<file path="src/rtl/slowlink_pkg.sv">
// Shared types and constants for the slow-link receive path.
package slowlink_pkg;

    typedef enum logic [1:0] {IDLE, LEN, PAYLOAD, CHK} frame_state_t;

    localparam logic [7:0] K28_5        = 8'hBC;
    localparam int         MAX_LEN      = 64;
    localparam int         LOCK_COMMAS  = 4;
    localparam int         ERR_LIMIT    = 3;
    localparam int         TIMEOUT_CLKS = 2000;

    localparam int GC_W  = $clog2(LOCK_COMMAS + 1);
    localparam int EC_W  = $clog2(ERR_LIMIT + 1);
    localparam int WD_W  = $clog2(TIMEOUT_CLKS + 1);
    localparam int REM_W = $clog2(MAX_LEN + 1);

    localparam logic [GC_W-1:0] GC_MAX    = GC_W'(LOCK_COMMAS);
    localparam logic [EC_W-1:0] EC_MAX    = EC_W'(ERR_LIMIT);
    localparam logic [WD_W-1:0] WD_MAX    = WD_W'(TIMEOUT_CLKS);
    localparam logic [7:0]      MAX_LEN_B = 8'(MAX_LEN);

endpackage

</file>
<file path="src/rtl/slowlink_link_monitor.sv">
// Link lock tracker: good-comma counter, consecutive-error counter, word watchdog.
// link_up_o registered 1 clk after the deciding tick; link_drop_o is the same-cycle falling edge; no backpressure.
module slowlink_link_monitor
    import slowlink_pkg::*;
(
    input  logic clk,
    input  logic reset,
    input  logic word_tick_i,
    input  logic comma_i,
    input  logic error_i,
    output logic link_up_o,
    output logic link_drop_o
);

    logic [GC_W-1:0] gc_q, gc_d;
    logic [EC_W-1:0] ec_q, ec_d;
    logic [WD_W-1:0] wd_q, wd_d;
    logic            link_up_q, link_up_d;

    always_comb begin
        gc_d      = gc_q;
        ec_d      = ec_q;
        wd_d      = wd_q;
        link_up_d = link_up_q;
        if (word_tick_i) begin
            wd_d = '0;
            if (error_i) begin
                gc_d = '0;
                if (ec_q != EC_MAX) ec_d = ec_q + 1'b1;
                if (ec_d == EC_MAX) link_up_d = 1'b0;
            end else begin
                ec_d = '0;
                if (comma_i) begin
                    if (gc_q != GC_MAX) gc_d = gc_q + 1'b1;
                    if (gc_d == GC_MAX) link_up_d = 1'b1;
                end
            end
        end else begin
            if (wd_q != WD_MAX) wd_d = wd_q + 1'b1;
            // A starved link must re-earn lock from scratch.
            if (wd_d == WD_MAX) begin
                link_up_d = 1'b0;
                gc_d      = '0;
            end
        end
    end

    always_ff @(posedge clk) begin
        if (reset) begin
            gc_q      <= '0;
            ec_q      <= '0;
            wd_q      <= '0;
            link_up_q <= 1'b0;
        end else begin
            gc_q      <= gc_d;
            ec_q      <= ec_d;
            wd_q      <= wd_d;
            link_up_q <= link_up_d;
        end
    end

    assign link_up_o   = link_up_q;
    assign link_drop_o = link_up_q & ~link_up_d;

endmodule

</file>
<file path="src/rtl/slowlink_frame_rx.sv">
// Slow-link frame parser: SOF/LEN/payload/CHK extraction, payload byte stream, good/abort flag.
// All outputs registered 1 clk after word_tick_i (watchdog abort needs no tick); no backpressure.
module slowlink_frame_rx
    import slowlink_pkg::*;
(
    input  logic        clk,
    input  logic        reset,
    input  logic        word_tick_i,
    input  logic [7:0]  data_i,
    input  logic        comma_i,
    input  logic        error_i,
    output logic        byte_valid_o,
    output logic [7:0]  byte_o,
    output logic        sof_o,
    output logic        frame_end_o,
    output logic        frame_ok_o,
    output logic        link_up_o,
    output logic [15:0] err_count_o
);

    logic link_up, link_drop;

    slowlink_link_monitor u_link_mon (
        .clk         (clk),
        .reset       (reset),
        .word_tick_i (word_tick_i),
        .comma_i     (comma_i),
        .error_i     (error_i),
        .link_up_o   (link_up),
        .link_drop_o (link_drop)
    );

    frame_state_t     state_q, state_d;
    logic [7:0]       sum_q, sum_d;
    logic [REM_W-1:0] rem_q, rem_d;
    logic             first_q, first_d;
    logic             byte_valid_q, byte_valid_d;
    logic [7:0]       byte_q, byte_d;
    logic             sof_q, sof_d;
    logic             frame_end_q, frame_end_d;
    logic             frame_ok_q, frame_ok_d;
    logic [15:0]      err_count_q, err_count_d;

    logic       is_sof, len_ok;
    logic [7:0] chk_sum;

    assign is_sof  = comma_i && (data_i == K28_5) && !error_i;
    assign len_ok  = (data_i != 8'd0) && (data_i <= MAX_LEN_B);
    assign chk_sum = sum_q + data_i;

    always_comb begin
        state_d      = state_q;
        sum_d        = sum_q;
        rem_d        = rem_q;
        first_d      = first_q;
        byte_valid_d = 1'b0;
        byte_d       = byte_q;
        sof_d        = 1'b0;
        frame_end_d  = 1'b0;
        frame_ok_d   = 1'b0;
        err_count_d  = err_count_q;

        if (word_tick_i && error_i && (err_count_q != 16'hFFFF))
            err_count_d = err_count_q + 16'd1;

        if ((state_q != IDLE) && link_drop) begin
            frame_end_d = 1'b1;
            state_d     = IDLE;
        end else if (word_tick_i) begin
            // Errors and commas inside a frame abort it; a clean K28.5 restarts at once.
            if ((state_q != IDLE) && (error_i || comma_i)) begin
                frame_end_d = 1'b1;
                state_d     = is_sof ? LEN : IDLE;
                sum_d       = 8'd0;
            end else begin
                case (state_q)
                    IDLE: begin
                        if (link_up && is_sof) begin
                            state_d = LEN;
                            sum_d   = 8'd0;
                        end
                    end
                    LEN: begin
                        if (len_ok) begin
                            rem_d   = REM_W'(data_i);
                            sum_d   = sum_q + data_i;
                            first_d = 1'b1;
                            state_d = PAYLOAD;
                        end else begin
                            frame_end_d = 1'b1;
                            state_d     = IDLE;
                        end
                    end
                    PAYLOAD: begin
                        byte_valid_d = 1'b1;
                        byte_d       = data_i;
                        sof_d        = first_q;
                        first_d      = 1'b0;
                        sum_d        = sum_q + data_i;
                        rem_d        = rem_q - 1'b1;
                        if (rem_q == REM_W'(1)) state_d = CHK;
                    end
                    CHK: begin
                        frame_end_d = 1'b1;
                        frame_ok_d  = (chk_sum == 8'h00);
                        state_d     = IDLE;
                    end
                    default: state_d = IDLE;
                endcase
            end
        end
    end

    always_ff @(posedge clk) begin
        if (reset) begin
            state_q      <= IDLE;
            sum_q        <= 8'd0;
            rem_q        <= '0;
            first_q      <= 1'b0;
            byte_valid_q <= 1'b0;
            byte_q       <= 8'd0;
            sof_q        <= 1'b0;
            frame_end_q  <= 1'b0;
            frame_ok_q   <= 1'b0;
            err_count_q  <= 16'd0;
        end else begin
            state_q      <= state_d;
            sum_q        <= sum_d;
            rem_q        <= rem_d;
            first_q      <= first_d;
            byte_valid_q <= byte_valid_d;
            byte_q       <= byte_d;
            sof_q        <= sof_d;
            frame_end_q  <= frame_end_d;
            frame_ok_q   <= frame_ok_d;
            err_count_q  <= err_count_d;
        end
    end

    assign byte_valid_o = byte_valid_q;
    assign byte_o       = byte_q;
    assign sof_o        = sof_q;
    assign frame_end_o  = frame_end_q;
    assign frame_ok_o   = frame_ok_q;
    assign link_up_o    = link_up;
    assign err_count_o  = err_count_q;

endmodule

</file>
<file path="config.mk">
export PLATFORM = asap7
export DESIGN_NAME = slowlink_frame_rx
export DESIGN_NICKNAME = d
export VERILOG_FILES = /design/src/rtl/slowlink_pkg.sv /design/src/rtl/slowlink_link_monitor.sv /design/src/rtl/slowlink_frame_rx.sv
export SDC_FILE = /design/constraint.sdc
export NUM_CORES = 1
export LEC_CHECK = 0
export ABC_AREA = 1
export BUFFER_PORTS_ARGS = -buffer_cell BUFx2_ASAP7_75t_R
export CAP_MARGIN = 30
export CORE_ASPECT_RATIO = 1.25
export CORE_MARGIN = 3
export CORE_UTILIZATION = 61
export CORNER = BC
export CTS_BUF_LIST = BUFx8_ASAP7_75t_R
export CTS_CLUSTER_SIZE = 10
export DETAILED_ROUTE_END_ITERATION = 8
export PLACE_DENSITY_LB_ADDON = 0.25
export SYNTH_ARGS = -nofsm -noshare
export SYNTH_HDL_FRONTEND = slang
export SYNTH_SLANG_ARGS = --single-unit
</file>
<file path="constraint.sdc">
# times in ps, capacitances in fF
create_clock -name clk -period 396 [get_ports clk]
set_clock_uncertainty 10 [all_clocks]
set_input_delay 19.8 -clock clk [delete_from_list [all_inputs] [get_ports clk]]
set_output_delay 19.8 -clock clk [all_outputs]
set_load 0.5 [all_outputs]
</file>
# Yosys cells after proc, flatten, opt, wreduce, memory -nomap -nowiden
# Cells that the tools add are included.
[word_totals]
register_bits = 63
input_bits = 13
output_inout_bits = 29
elab_cells = 112
[op_classes]
addsub = 6
magnitude_cmp = 1
n_eq_ne = 17
mux = 40
bitwise_logic = 7
n_reduce_logical = 27
[ops]
columns = ["operator", "count"]
rows = [
  ["3-bit two-way mux", 8],
  ["8-bit two-way mux", 3],
  ["8-bit one-hot mux with 3 select lines", 1],
  ["11-bit two-way mux", 2],
  ["16-bit by 1-bit adder with 16-bit output (second input constant)", 1],
  ["2-bit two-way mux", 8],
  ["16-bit != test (second input constant)", 1],
  ["7-bit one-hot mux with 2 select lines", 1],
  ["1-bit two-way mux", 13],
  ["3-bit != test (second input constant)", 4],
  ["11-bit by 1-bit adder with 11-bit output (second input constant)", 1],
  ["11-bit equality test (second input constant)", 1],
  ["11-bit != test (second input constant)", 1],
  ["5-bit AND reduction", 2],
  ["5-bit OR reduction", 2],
  ["8-bit adder", 1],
  ["8-bit equality test (second input constant)", 1],
  ["8-bit by 7-bit <= comparator with 1-bit output (second input constant)", 1],
  ["1-bit logical AND", 8],
  ["8-bit zero test", 1],
  ["2-bit one-hot mux with 4 select lines", 1],
  ["8-bit nonzero test", 1],
  ["7-bit by 1-bit equality test with 1-bit output (second input constant)", 1],
  ["7-bit two-way mux", 1],
  ["other kinds (21)", 33],
]

# Longest topological paths before layout
# Gate-level depths: netlist (run 1).
[logic_depth]
ltp_word = 15
ltp_mapped = 14

# By module
# A second synthesis (run 1) with hierarchy kept.
[hier_totals]
hier_cells = 580
area_unflattened_um2 = 68.949
[modules_own_cells]
columns = ["module", "instances", "cells_per_inst", "area_each_um2", "seq_area_each_um2"]
rows = [
  ["slowlink_frame_rx", 1, 450, 52.211, 13.414],
  ["slowlink_link_monitor", 1, 130, 16.738, 4.957],
]

# Worst setup path after synthesis (run 1)
# OpenSTA, ideal clock, no wires.
[synth_timing]
kind = "reg-to-reg"
from = "register sum_q[2]"
to = "register frame_ok_q, in the netlist frame_ok_o"
setup_ps = 15.0
t_arrival_ps = 280.0
slack_ps = 91.0
stages_incl_launch_ff = 14
synth_period_minus_slack_ps = 305.0
cell_sequence = "DFFHQNx1 > INVx1 > AO22x1 > OAI22x1 > FAx1 > FAx1 > INVx1 > FAx1 > FAx1 > XOR2x2 > XOR2x2 > INVx1 > OR5x1 > NOR2x1"
[synth_via]
elab_chain_cells = 2
[synth_lines]
columns = ["item", "line", "source"]
rows = [
  ["start: declaration", "slowlink_frame_rx.sv:34", "logic [7:0] sum_q, sum_d;"],
  ["start signal: assignment", "slowlink_frame_rx.sv:128", "sum_q <= sum_d;"],
  ["8-bit adder", "slowlink_frame_rx.sv:49", "assign chk_sum = sum_q + data_i;"],
  ["8-bit zero test", "slowlink_frame_rx.sv:105", "frame_ok_d = (chk_sum == 8'h00);"],
  ["end signal: assignment", "slowlink_frame_rx.sv:135", "frame_ok_q <= frame_ok_d;"],
  ["end: declaration", "slowlink_frame_rx.sv:41", "logic frame_ok_q, frame_ok_d;"],
]
# No other way between the ends.
# A chain may end at the register's enable or synchronous reset.

# Worst setup path in the final report (run 1)
[layout_timing]
from = "register err_count_q[1], in the netlist err_count_o[1]"
to = "register err_count_q[10], in the netlist err_count_o[10]"
[layout_via]
elab_chain_cells = 2
elab_cells_between_ends = 3
[layout_lines]
columns = ["item", "line", "source"]
rows = [
  ["start: declaration", "slowlink_frame_rx.sv:42", "logic [15:0] err_count_q, err_count_d;"],
  ["start signal: assignment", "slowlink_frame_rx.sv:136", "err_count_q <= err_count_d;"],
  ["parallel branches: the longest is 2 deep, another holds 16-bit by 1-bit adder with 16-bit output", "--", ""],
]
# Several ways; the timed one is not identified.

==> impl_metrics.py, run 1 <==
metrics = {
    "setup_path": {
        "setup.worst_path.end_class": "flop",
        "crit_buf_inv": 1,
        "crit_required_ps": 413,
        "critPathTopFamily": "simple AND/OR/NAND/NOR gates",
        "slowest_delay_ps": 52,
        "worst_path_most_repeated_cell": "NOR2x2",
        "worstPathCellList": "NOR2x2 -> NAND2x2 -> NOR2x2 -> NAND2x2 -> NOR2x2 -> AND2x4 -> NAND3x2 -> NOR2x2 -> NAND2x2 -> OAI21x1 -> INVx2 -> NAND2x1 -> AOI21x1",
        "arrival_ps": 330,
        "slowest_stage": "DFFHQNx1",
        "worstSetupStartpointType": "flop",
        "path_max_fanout": 19,
        "path_class": "flop to flop",
    },
    "floorplan": {
        "core.rowCount": 39,
        "io_pins": 42,
        "chipWidth_um": 14.75,
        "die_h_um": 16.94,
        "core_um2": 91.55,
        "dieArea_um2": 250.0,
        "start_util_pct": 63.83,
    },
    "sta": {
        "setup_tns_ps": 0,
        "worst_pin_slew_ps": 135.8,
        "finalCriticalPeriod_ps": 312.9,
        "drv_slew": 0,
        "grt_setup_unrepaired": "no",
        "slew_headroom_pct": 57.57,
        "setup_viol": 0,
        "clock.fmax_ghz": 3.195,
        "postLayoutSetupSlackWorst_ps": 83.05,
        "finalHoldViolCount": 0,
        "period_share_pct": 79.03,
    },
    "detailed_routing": {
        "drt_wl_total_mm": 1.069,
        "drcViolationCount": 0,
        "drtPass1Iterations": 4,
        "wl_per_cell_um": 1.689,
        "vias": 3989,
        "drt-initial-drc-count": 67,
        "viasPerCell": 6.302,
        "final_antenna_net_count": 0,
    },
    "yosys": {
        "synth_cell_types": 30,
        "yosysTopAreaCell": "DFFHQNx1",
        "syn_area_um2": 58.44,
        "synth_area_leaders": "DFFHQNx1 (31%), NOR2x1 (11%), NAND2x1 (7.8%)",
        "synth_nets": 517,
        "syn_inst": 499,
        "yosysSeqAreaShare_pct": 31.44,
        "synth_top_area_share_pct": 31.44,
        "yosys_warnings": 1,
        "syn_avg_cell_area_um2": 0.1171,
        "synth-seq-cells": 63,
    },
    "cells_and_area": {
        "area_growth_pct": 12.82,
        "drive_gt1_share_pct": 25.77,
        "fin_nets": 568,
        "diodes": 0,
        "fill_cells": 471,
    },
    "place": {
        "dpl_worst_slack_ps": 82.33,
        "finalWeightedCongestion": 0.5298,
        "portBuffers": 41,
        "hpwlAfterDp_um": 840.7,
    },
    "global_route": {
        "grt_pass1_wl_mm": 1.763,
        "grt_pass1_vias": 3838,
        "grt_usage_pct": 5.327,
        "grt_overflow_total": 0,
        "grt_max_degree": 24,
    },
    "clock_tree": {
        "cts_buffers": 9,
        "ctsResizeCount": 0,
        "clk_pin_slew_worst_paths_ps": 11,
        "htree_levels": 3,
        "root_buffer": "BUFx8",
        "clockBufferDepth": 2,
        "cts_tree": "built",
        "clk_latency_ps": 40,
        "clkSinkCount": 63,
    },
    "pwr": {
        "power_leakage_nw": 40.83,
        "p_total_mw": 0.5295,
        "peakVddDrop_v": 0.002944,
        "p_per_area_mw_per_mm2": 8031,
    },
    "outcome": {
        "outcome": "completed",
    },
    "run": {
        "drv_cap": 0,
    },
    "min_path": {
        "hold_class": "primary input to flop",
    },
}
## registers in the layout, indices dropped and copies added, names as in the netlist, 2 cells and up
| name | cells |
|---|---|
| err_count_o | 16 |
| u_link_mon.wd_q | 11 |
| byte_o | 8 |
| sum_q | 8 |
| rem_q | 7 |
| u_link_mon.gc_q | 3 |
| state_q | 2 |
| u_link_mon.ec_q | 2 |
## cell usage after synthesis
cell type and count:
AND2x2 19, AND2x4 1, AND3x1 18, AND4x1 3, AO21x1 21, AO22x1 1, AO32x1 2, AOI21x1 24
BUFx2 11, BUFx6f 1, DFFHQNx1 63, FAx1 5, INVx1 95, INVx2 2, NAND2x1 52, NAND2x2 3
NAND3x1 8, NAND3x2 1, NOR2x1 72, NOR2x2 6, NOR3x1 5, OA211x2 9, OA21x2 16, OAI21x1 31
OAI22x1 1, OR3x1 1, OR4x1 5, OR5x1 3, XNOR2x2 2, XOR2x2 18
## per-layer routing
layer | track usage [%] | vias to the layer above | routed length, µm
M7 | 0 | - | 0
M2 | 10.61 | 2096 | 369
M3 | 10.61 | 195 | 527
M6 | 0 | 0 | 0
M5 | 1.779 | 0 | 42
M1 | - | 1660 | -
M4 | 2.965 | 38 | 131
## cell families after synthesis
kind of cell / count (synthesis) / share of synthesized area, %
compound gates: 105 / 19.59
simple gates: 197 / 32.81
flops: 63 / 31.44
xor+xnor: 20 / 5.489
buf+inv: 109 / 8.932
fa+ha+maj: 5 / 1.747
## path summary, 6_finish.rpt
path                                     from                           end  slack, ps  cells after the start
setup / recovery  err_count_o[1]$_SDFFE_PP0P_  err_count_o[10]$_SDFFE_PP0P_         83                     13
hold / removal                      data_i[6]        byte_o[6]$_SDFFE_PP0P_          5                      3
setup reg to reg  err_count_o[1]$_SDFFE_PP0P_  err_count_o[10]$_SDFFE_PP0P_         83                     13
hold reg to reg   err_count_o[4]$_SDFFE_PP0P_   err_count_o[4]$_SDFFE_PP0P_         27                      1
## power by group
part	switching, mW	total, mW	internal, mW	leakage [nW]
registers	0.00357	0.247	0.244	10.4
logic	0.0292	0.0482	0.0190	28.5
clock network	0.0938	0.234	0.140	1.97
total	0.127	0.529	0.403	40.8
## what timing repair did
action                    4_1_cts  5_1_grt
hold buffers                    8        1
setup buffers                   0        0
hold endpoints to repair       15        1
## final cells by class
class                      count  area [µm²]  area share (%)
sequential                    63       18.37           27.86
inverter                      97       4.272           6.479
tap                           78       2.274           3.450
multi-input combinational    327       34.85           52.85
clock buffer                  12       2.100           3.184
timing repair buffer          52       3.820           5.794
clock inverter                 4      0.2479          0.3759
## cells in the final DEF (no fill, tap or decap), types with 2 or more instances in the layout
cell type	synthesis	final
BUFx2	11	50
NAND3x1	8	8
XNOR2x2	2	2
FAx1	5	5
BUFx8	0	12
NAND2x2	3	3
OAI21x1	31	31
AND3x1	18	18
NOR2x2	6	6
INVx1	95	97
XOR2x2	18	18
OR4x1	5	5
BUFx3	0	2
OR5x1	3	3
AO32x1	2	2
NAND2x1	52	52
DFFHQNx1	63	63
AND4x1	3	3
INVx2	2	2
NOR2x1	72	72
NOR3x1	5	5
OA21x2	16	16
OA211x2	9	9
AND2x2	19	19
AOI21x1	24	24
AO21x1	21	21
## tightest hold or removal path: stages
cell and delay [ps]:
BUFx2 11, BUFx2 13, OA211x2 21
## metrics by stage
stage	utilization, %	cells	area [µm²]	hold slack [ps]
finish	72.02	633	65.93	4.516
global route	72.02	633	65.93	3.886
CTS	71.94	632	65.86	0.6702
detailed placement	68.74	608	62.93	26.33
global placement	68.74	608	62.93	26.03
floorplan	-	499	58.44	20.88
Power figures use the tool's default switching activity.
==> inputs of run 2 (changes only) <==
==> constraint.sdc (replaced) <==
# times in ps, capacitances in fF
create_clock -name clk -period 325 [get_ports clk]
set_clock_uncertainty 10 [all_clocks]
set_input_delay 16.25 -clock clk [delete_from_list [all_inputs] [get_ports clk]]
set_output_delay 16.25 -clock clk [all_outputs]
set_load 0.5 [all_outputs]
==> impl_metrics.py, run 2 (same netlist as run 1, synthesis figures left out) <==
metrics = {
    "setup_path": {
        "timing.rr.end": "frame_ok_o$_SDFF_PP0_",
        "worst_path_most_repeated_cell": "FAx1",
        "r2r_start": "sum_q[2]$_SDFFE_PP0P_",
        "arrival_ps": 334,
        "crit_required_ps": 347,
        "rrSetupSlack_ps": 13,
        "crit_buf_inv": 3,
        "slowest_stage": "DFFHQNx1",
        "slowest_delay_ps": 41,
        "worstSetupStartpointType": "flop",
        "critPathTopFamily": "adder cells",
        "path_class": "flop to flop",
        "setup.worst_path.end_class": "flop",
        "path_max_fanout": 3,
        "worstPathCellList": "INVx1 -> AO22x1 -> OAI22x1 -> FAx1 -> FAx1 -> INVx1 -> FAx1 -> FAx1 -> XOR2x2 -> XOR2x2 -> INVx1 -> OR5x1 -> NOR2x1",
        "reg2regPathDepth": 13,
    },
    "floorplan": {
        "start_util_pct": 63.83,
        "dieArea_um2": 250.0,
        "core.rowCount": 39,
        "core_um2": 91.55,
        "chipWidth_um": 14.75,
        "io_pins": 42,
        "die_h_um": 16.94,
    },
    "clock_tree": {
        "clockBufferDepth": 2,
        "cts_tree": "built",
        "htree_levels": 3,
        "cts_buffers": 9,
        "post-cts-setup-buffer-count": 0,
        "clkSinkCount": 63,
        "root_buffer": "BUFx8",
        "clk_pin_slew_worst_paths_ps": 11,
        "clk_latency_ps": 40,
    },
    "sta": {
        "setup_viol": 0,
        "slew_headroom_pct": 60.64,
        "grt_setup_unrepaired": "no",
        "postLayoutSetupSlackWorst_ps": 13.16,
        "drv_slew": 0,
        "worst_pin_slew_ps": 125.9,
        "clock.fmax_ghz": 3.207,
        "period_share_pct": 95.95,
        "setup_tns_ps": 0,
        "whs_ps": 2.722,
        "finalCriticalPeriod_ps": 311.8,
        "finalHoldViolCount": 0,
    },
    "min_path": {
        "worstHoldStart": "word_tick_i",
        "holdPathEnd": "frame_end_o$_SDFF_PP0_",
        "whs_path_depth": 3,
        "hold_class": "primary input to flop",
    },
    "pwr": {
        "p_comb_share_pct": 9.3,
        "peakVddDrop_v": 0.002780,
        "pwr-share-seq_pct": 46.9,
        "swShare_pct": 23.73,
        "pwr-share-clk_pct": 43.9,
        "p_sw_mw": 0.1528,
        "internal_power_mw": 0.4909,
        "p_total_mw": 0.6437,
        "p_per_area_mw_per_mm2": 9715,
        "power_leakage_nw": 41.16,
    },
    "detailed_routing": {
        "drtPass1Iterations": 4,
        "drt_wl_total_mm": 1.075,
        "wl_per_cell_um": 1.688,
        "vias": 4026,
        "final_antenna_net_count": 0,
        "drcViolationCount": 0,
        "viasPerCell": 6.320,
        "drt-initial-drc-count": 117,
    },
    "place": {
        "finalWeightedCongestion": 0.5879,
        "dpl_worst_slack_ps": 11.67,
        "hpwlAfterDp_um": 838.8,
        "placed_cell_area_um2": 63.19,
        "portBuffers": 41,
        "dp_cells": 611,
    },
    "global_route": {
        "grt_pass1_wl_mm": 1.779,
        "grt_overflow_total": 0,
        "grt_pass1_vias": 3915,
        "grt_usage_pct": 5.386,
        "grt_max_degree": 25,
    },
    "cells_and_area": {
        "fin_util_pct": 72.37,
        "final_cell_mix": "INVx1 (96), NOR2x1 (72), DFFHQNx1 (63), NAND2x1 (52), BUFx2 (51)",
        "drive_gt1_share_pct": 26.48,
        "fin_nets": 572,
        "fill_cells": 488,
        "final_area_um2": 66.25,
        "final_common_cell": "INVx1",
        "seqCellArea_um2": 18.37,
        "area_growth_pct": 13.37,
        "diodes": 0,
        "multi_input_area_um2": 34.85,
        "largest_reg_flops": 16,
        "final_cell_count_no_fill": 637,
    },
    "run": {
        "drv_cap": 0,
    },
    "outcome": {
        "outcome": "completed",
    },
}
-- run 2: changes by cell type in the layout (fill, tap and decap cells not counted) --
cell   change
BUFx3      +3
BUFx2      +1
INVx2      +2
INVx1      -1
INVx4      -1
-- run 2: layout make-up --
class | instances | share of cell area, %
sequential | 63 | 27.73
clock inverter | 4 | 0.3521
inverter | 97 | 6.448
tap | 78 | 3.433
multi-input combinational | 327 | 52.60
timing repair buffer | 56 | 6.272
clock buffer | 12 | 3.169
-- run 2: worst max-delay path by stage --
stage / slack (ps) / endpoint / depth (start not counted) / start
floorplan: 20 / frame_ok_o$_SDFF_PP0_ / 13 / sum_q[2]$_SDFFE_PP0P_
global placement: 17 / frame_ok_o$_SDFF_PP0_ / 13 / sum_q[2]$_SDFFE_PP0P_
detailed placement: 12 / frame_ok_o$_SDFF_PP0_ / 13 / sum_q[2]$_SDFFE_PP0P_
CTS: 14 / frame_ok_o$_SDFF_PP0_ / 13 / sum_q[2]$_SDFFE_PP0P_
global route: 3 / frame_ok_o$_SDFF_PP0_ / 13 / sum_q[2]$_SDFFE_PP0P_
finish: 13 / frame_ok_o$_SDFF_PP0_ / 13 / sum_q[2]$_SDFFE_PP0P_
-- run 2: power by group through the flow --
stage / registers, mW / clock network, mW / logic (mW)
after CTS: 0.302 / 0.284 / 0.0598
after global routing: 0.302 / 0.294 / 0.0625
after global placement: 0.310 / 0 / 0.0563
after floorplan: 0.310 / 0 / 0.0452
final: 0.302 / 0.283 / 0.0596
after detailed placement: 0.310 / 0 / 0.0570
-- run 2: per-layer routing --
metal  global-route usage, %  vias up  wire length (µm)
M4                     3.252       45               144
M6                         0        0                 0
M5                     1.891        2                48
M1                         -     1668                 -
M2                     10.96     2104               375
M3                     10.28      207               506
M7                         0        -                 0
-- run 2: worst reg2reg max path, stage delays in order, from the launching register on --
cell	delay, ps
DFFHQNx1	41
INVx1	15
AO22x1	25
OAI22x1	12
FAx1	20
FAx1	20
INVx1	13
FAx1	23
FAx1	21
XOR2x2	30
XOR2x2	26
INVx1	6
OR5x1	34
NOR2x1	9
-- run 2: timing repair --
action / 4_1_cts / 5_1_grt
hold buffers: 10 / 0
resized for setup: 0 / 0
endpoints found under the hold margin: 17 / 0
setup endpoints to repair: 0 / 0
==> inputs of run 3 (changes only) <==
--- a/config.mk
+++ b/config.mk
@@ -10,7 +10,7 @@
 export CAP_MARGIN = 30
 export CORE_ASPECT_RATIO = 1.25
 export CORE_MARGIN = 3
-export CORE_UTILIZATION = 61
+export CORE_UTILIZATION = 47
 export CORNER = BC
 export CTS_BUF_LIST = BUFx8_ASAP7_75t_R
 export CTS_CLUSTER_SIZE = 10
==> impl_metrics.py, run 3 (same netlist as run 1, synthesis figures left out) <==
metrics = {
    "sta": {
        "clock.fmax_ghz": 3.203,
        "postLayoutSetupSlackWorst_ps": 12.79,
        "worst_pin_slew_ps": 125.4,
        "finalHoldViolCount": 0,
        "setup_tns_ps": 0,
        "finalCriticalPeriod_ps": 312.2,
        "period_share_pct": 96.06,
        "slew_headroom_pct": 60.81,
        "whs_ps": 2.512,
        "setup_viol": 0,
        "grt_setup_unrepaired": "no",
        "drv_slew": 0,
    },
    "detailed_routing": {
        "dr_wl_m4_um": 96,
        "drt_wl_total_mm": 1.082,
        "wl_m2_um": 402,
        "wl_per_cell_um": 1.662,
        "m3WireLength_um": 552,
        "vias": 3952,
        "drt-initial-drc-count": 44,
        "drtPass1Iterations": 2,
        "drcViolationCount": 0,
        "final_antenna_net_count": 0,
        "viasPerCell": 6.071,
    },
    "outcome": {
        "outcome": "completed",
    },
    "clock_tree": {
        "root_buffer": "BUFx8",
        "post-cts-setup-buffer-count": 0,
        "cts_buffers": 9,
        "htree_levels": 3,
        "clk_latency_ps": 41,
        "clk_pin_slew_worst_paths_ps": 13,
        "cts_tree": "built",
        "clkSinkCount": 63,
        "clockBufferDepth": 2,
    },
    "cells_and_area": {
        "largest_reg_flops": 16,
        "drive_gt1_share_pct": 26.92,
        "final_cell_count_no_fill": 651,
        "final_cell_mix": "INVx1 (95), NOR2x1 (72), DFFHQNx1 (63), NAND2x1 (52), BUFx2 (52)",
        "area_growth_pct": 13.97,
        "fin_nets": 574,
        "diodes": 0,
        "fill_cells": 677,
        "final_common_cell": "INVx1",
    },
    "floorplan": {
        "io_pins": 42,
        "core.rowCount": 45,
        "die_h_um": 18.47,
        "dieArea_um2": 295.0,
        "chipWidth_um": 15.97,
        "start_util_pct": 48.41,
        "core_um2": 120.7,
    },
    "pwr": {
        "p_total_mw": 0.6272,
        "p_per_area_mw_per_mm2": 9417,
        "power_leakage_nw": 41.14,
        "peakVddDrop_v": 0.003509,
    },
    "setup_path": {
        "timing.rr.end": "frame_ok_o$_SDFF_PP0_",
        "r2r_start": "sum_q[2]$_SDFFE_PP0P_",
        "crit_path_end": "frame_ok_o$_SDFF_PP0_",
        "rrSetupSlack_ps": 13,
        "crit_required_ps": 346,
        "worstSetupStartpointType": "flop",
        "cp-startpoint": "sum_q[2]$_SDFFE_PP0P_",
        "path_max_fanout": 3,
        "reg2regPathDepth": 13,
        "path_class": "flop to flop",
        "arrival_ps": 333,
        "setup.worst_path.end_class": "flop",
    },
    "global_route": {
        "grt_overflow_total": 0,
        "grt_max_degree": 20,
        "grt_usage_pct": 4.491,
        "grt_pass1_wl_mm": 1.772,
        "grt_pass1_vias": 3831,
    },
    "place": {
        "dp_cells": 624,
        "dpl_worst_slack_ps": 11.45,
        "hpwlAfterDp_um": 863.6,
        "portBuffers": 41,
        "finalWeightedCongestion": 0.5303,
    },
    "min_path": {
        "hold_class": "primary input to flop",
        "worstHoldStart": "data_i[3]",
    },
    "run": {
        "drv_cap": 0,
    },
}
[run 3: where the power goes]
part           total [mW]  switching (mW)  internal [mW]
combinational      0.0600          0.0359         0.0241
sequential          0.301         0.00433          0.297
clock               0.266           0.119          0.146
total               0.627           0.160          0.468
[run 3: routing by layer]
metal	global-route usage (%)	vias to the layer above	part of all wire, %
M3	9.379	134	51
M2	8.741	2119	37
M5	1.223	0	2.8
M6	0	0	0
M1	-	1673	-
M4	2.384	26	8.9
M7	0	-	0
[run 3: stage by stage]
stage | util, % | cell area [µm²]
2_1_floorplan | - | 58.44
3_3_place_gp | 52.71 | 63.63
3_5_place_dp | 52.71 | 63.63
4_1_cts | 55.17 | 66.60
5_1_grt | 55.17 | 66.60
6_report | 55.17 | 66.60
[run 3: worst min-delay path by stage]
stage | end | slack (ps) | depth (start not counted)
after floorplan | byte_o[0]$_SDFFE_PP0P_ | 17 | 1
after global placement | err_count_o[4]$_SDFFE_PP0P_ | 26 | 1
after detailed placement | err_count_o[4]$_SDFFE_PP0P_ | 27 | 1
after CTS | byte_o[3]$_SDFFE_PP0P_ | 1 | 3
after global routing | byte_o[3]$_SDFFE_PP0P_ | 3 | 3
final | byte_o[3]$_SDFFE_PP0P_ | 3 | 3
[run 3: what timing repair did]
item | 4_1_cts | 5_1_grt
endpoints found under the hold margin | 18 | 0
resized for setup | 0 | 0
hold buffers | 11 | 0
endpoints found under the setup margin | 0 | 0
[run 3: critical path: stages, from the launching register on]
cell,delay (ps)
DFFHQNx1,41
INVx1,14
AO22x1,24
OAI22x1,12
FAx1,20
FAx1,21
INVx1,12
FAx1,22
FAx1,22
XOR2x2,29
XOR2x2,25
INVx1,6
OR5x1,33
NOR2x1,8
[run 3: layout make-up]
class	count	area [µm²]	share of cell area [%]
sequential	63	18.37	27.58
inverter	97	4.272	6.414
tap	90	2.624	3.940
timing repair buffer	58	4.316	6.480
multi-input combinational	327	34.85	52.32
clock buffer	10	1.750	2.627
clock inverter	6	0.4228	0.6349
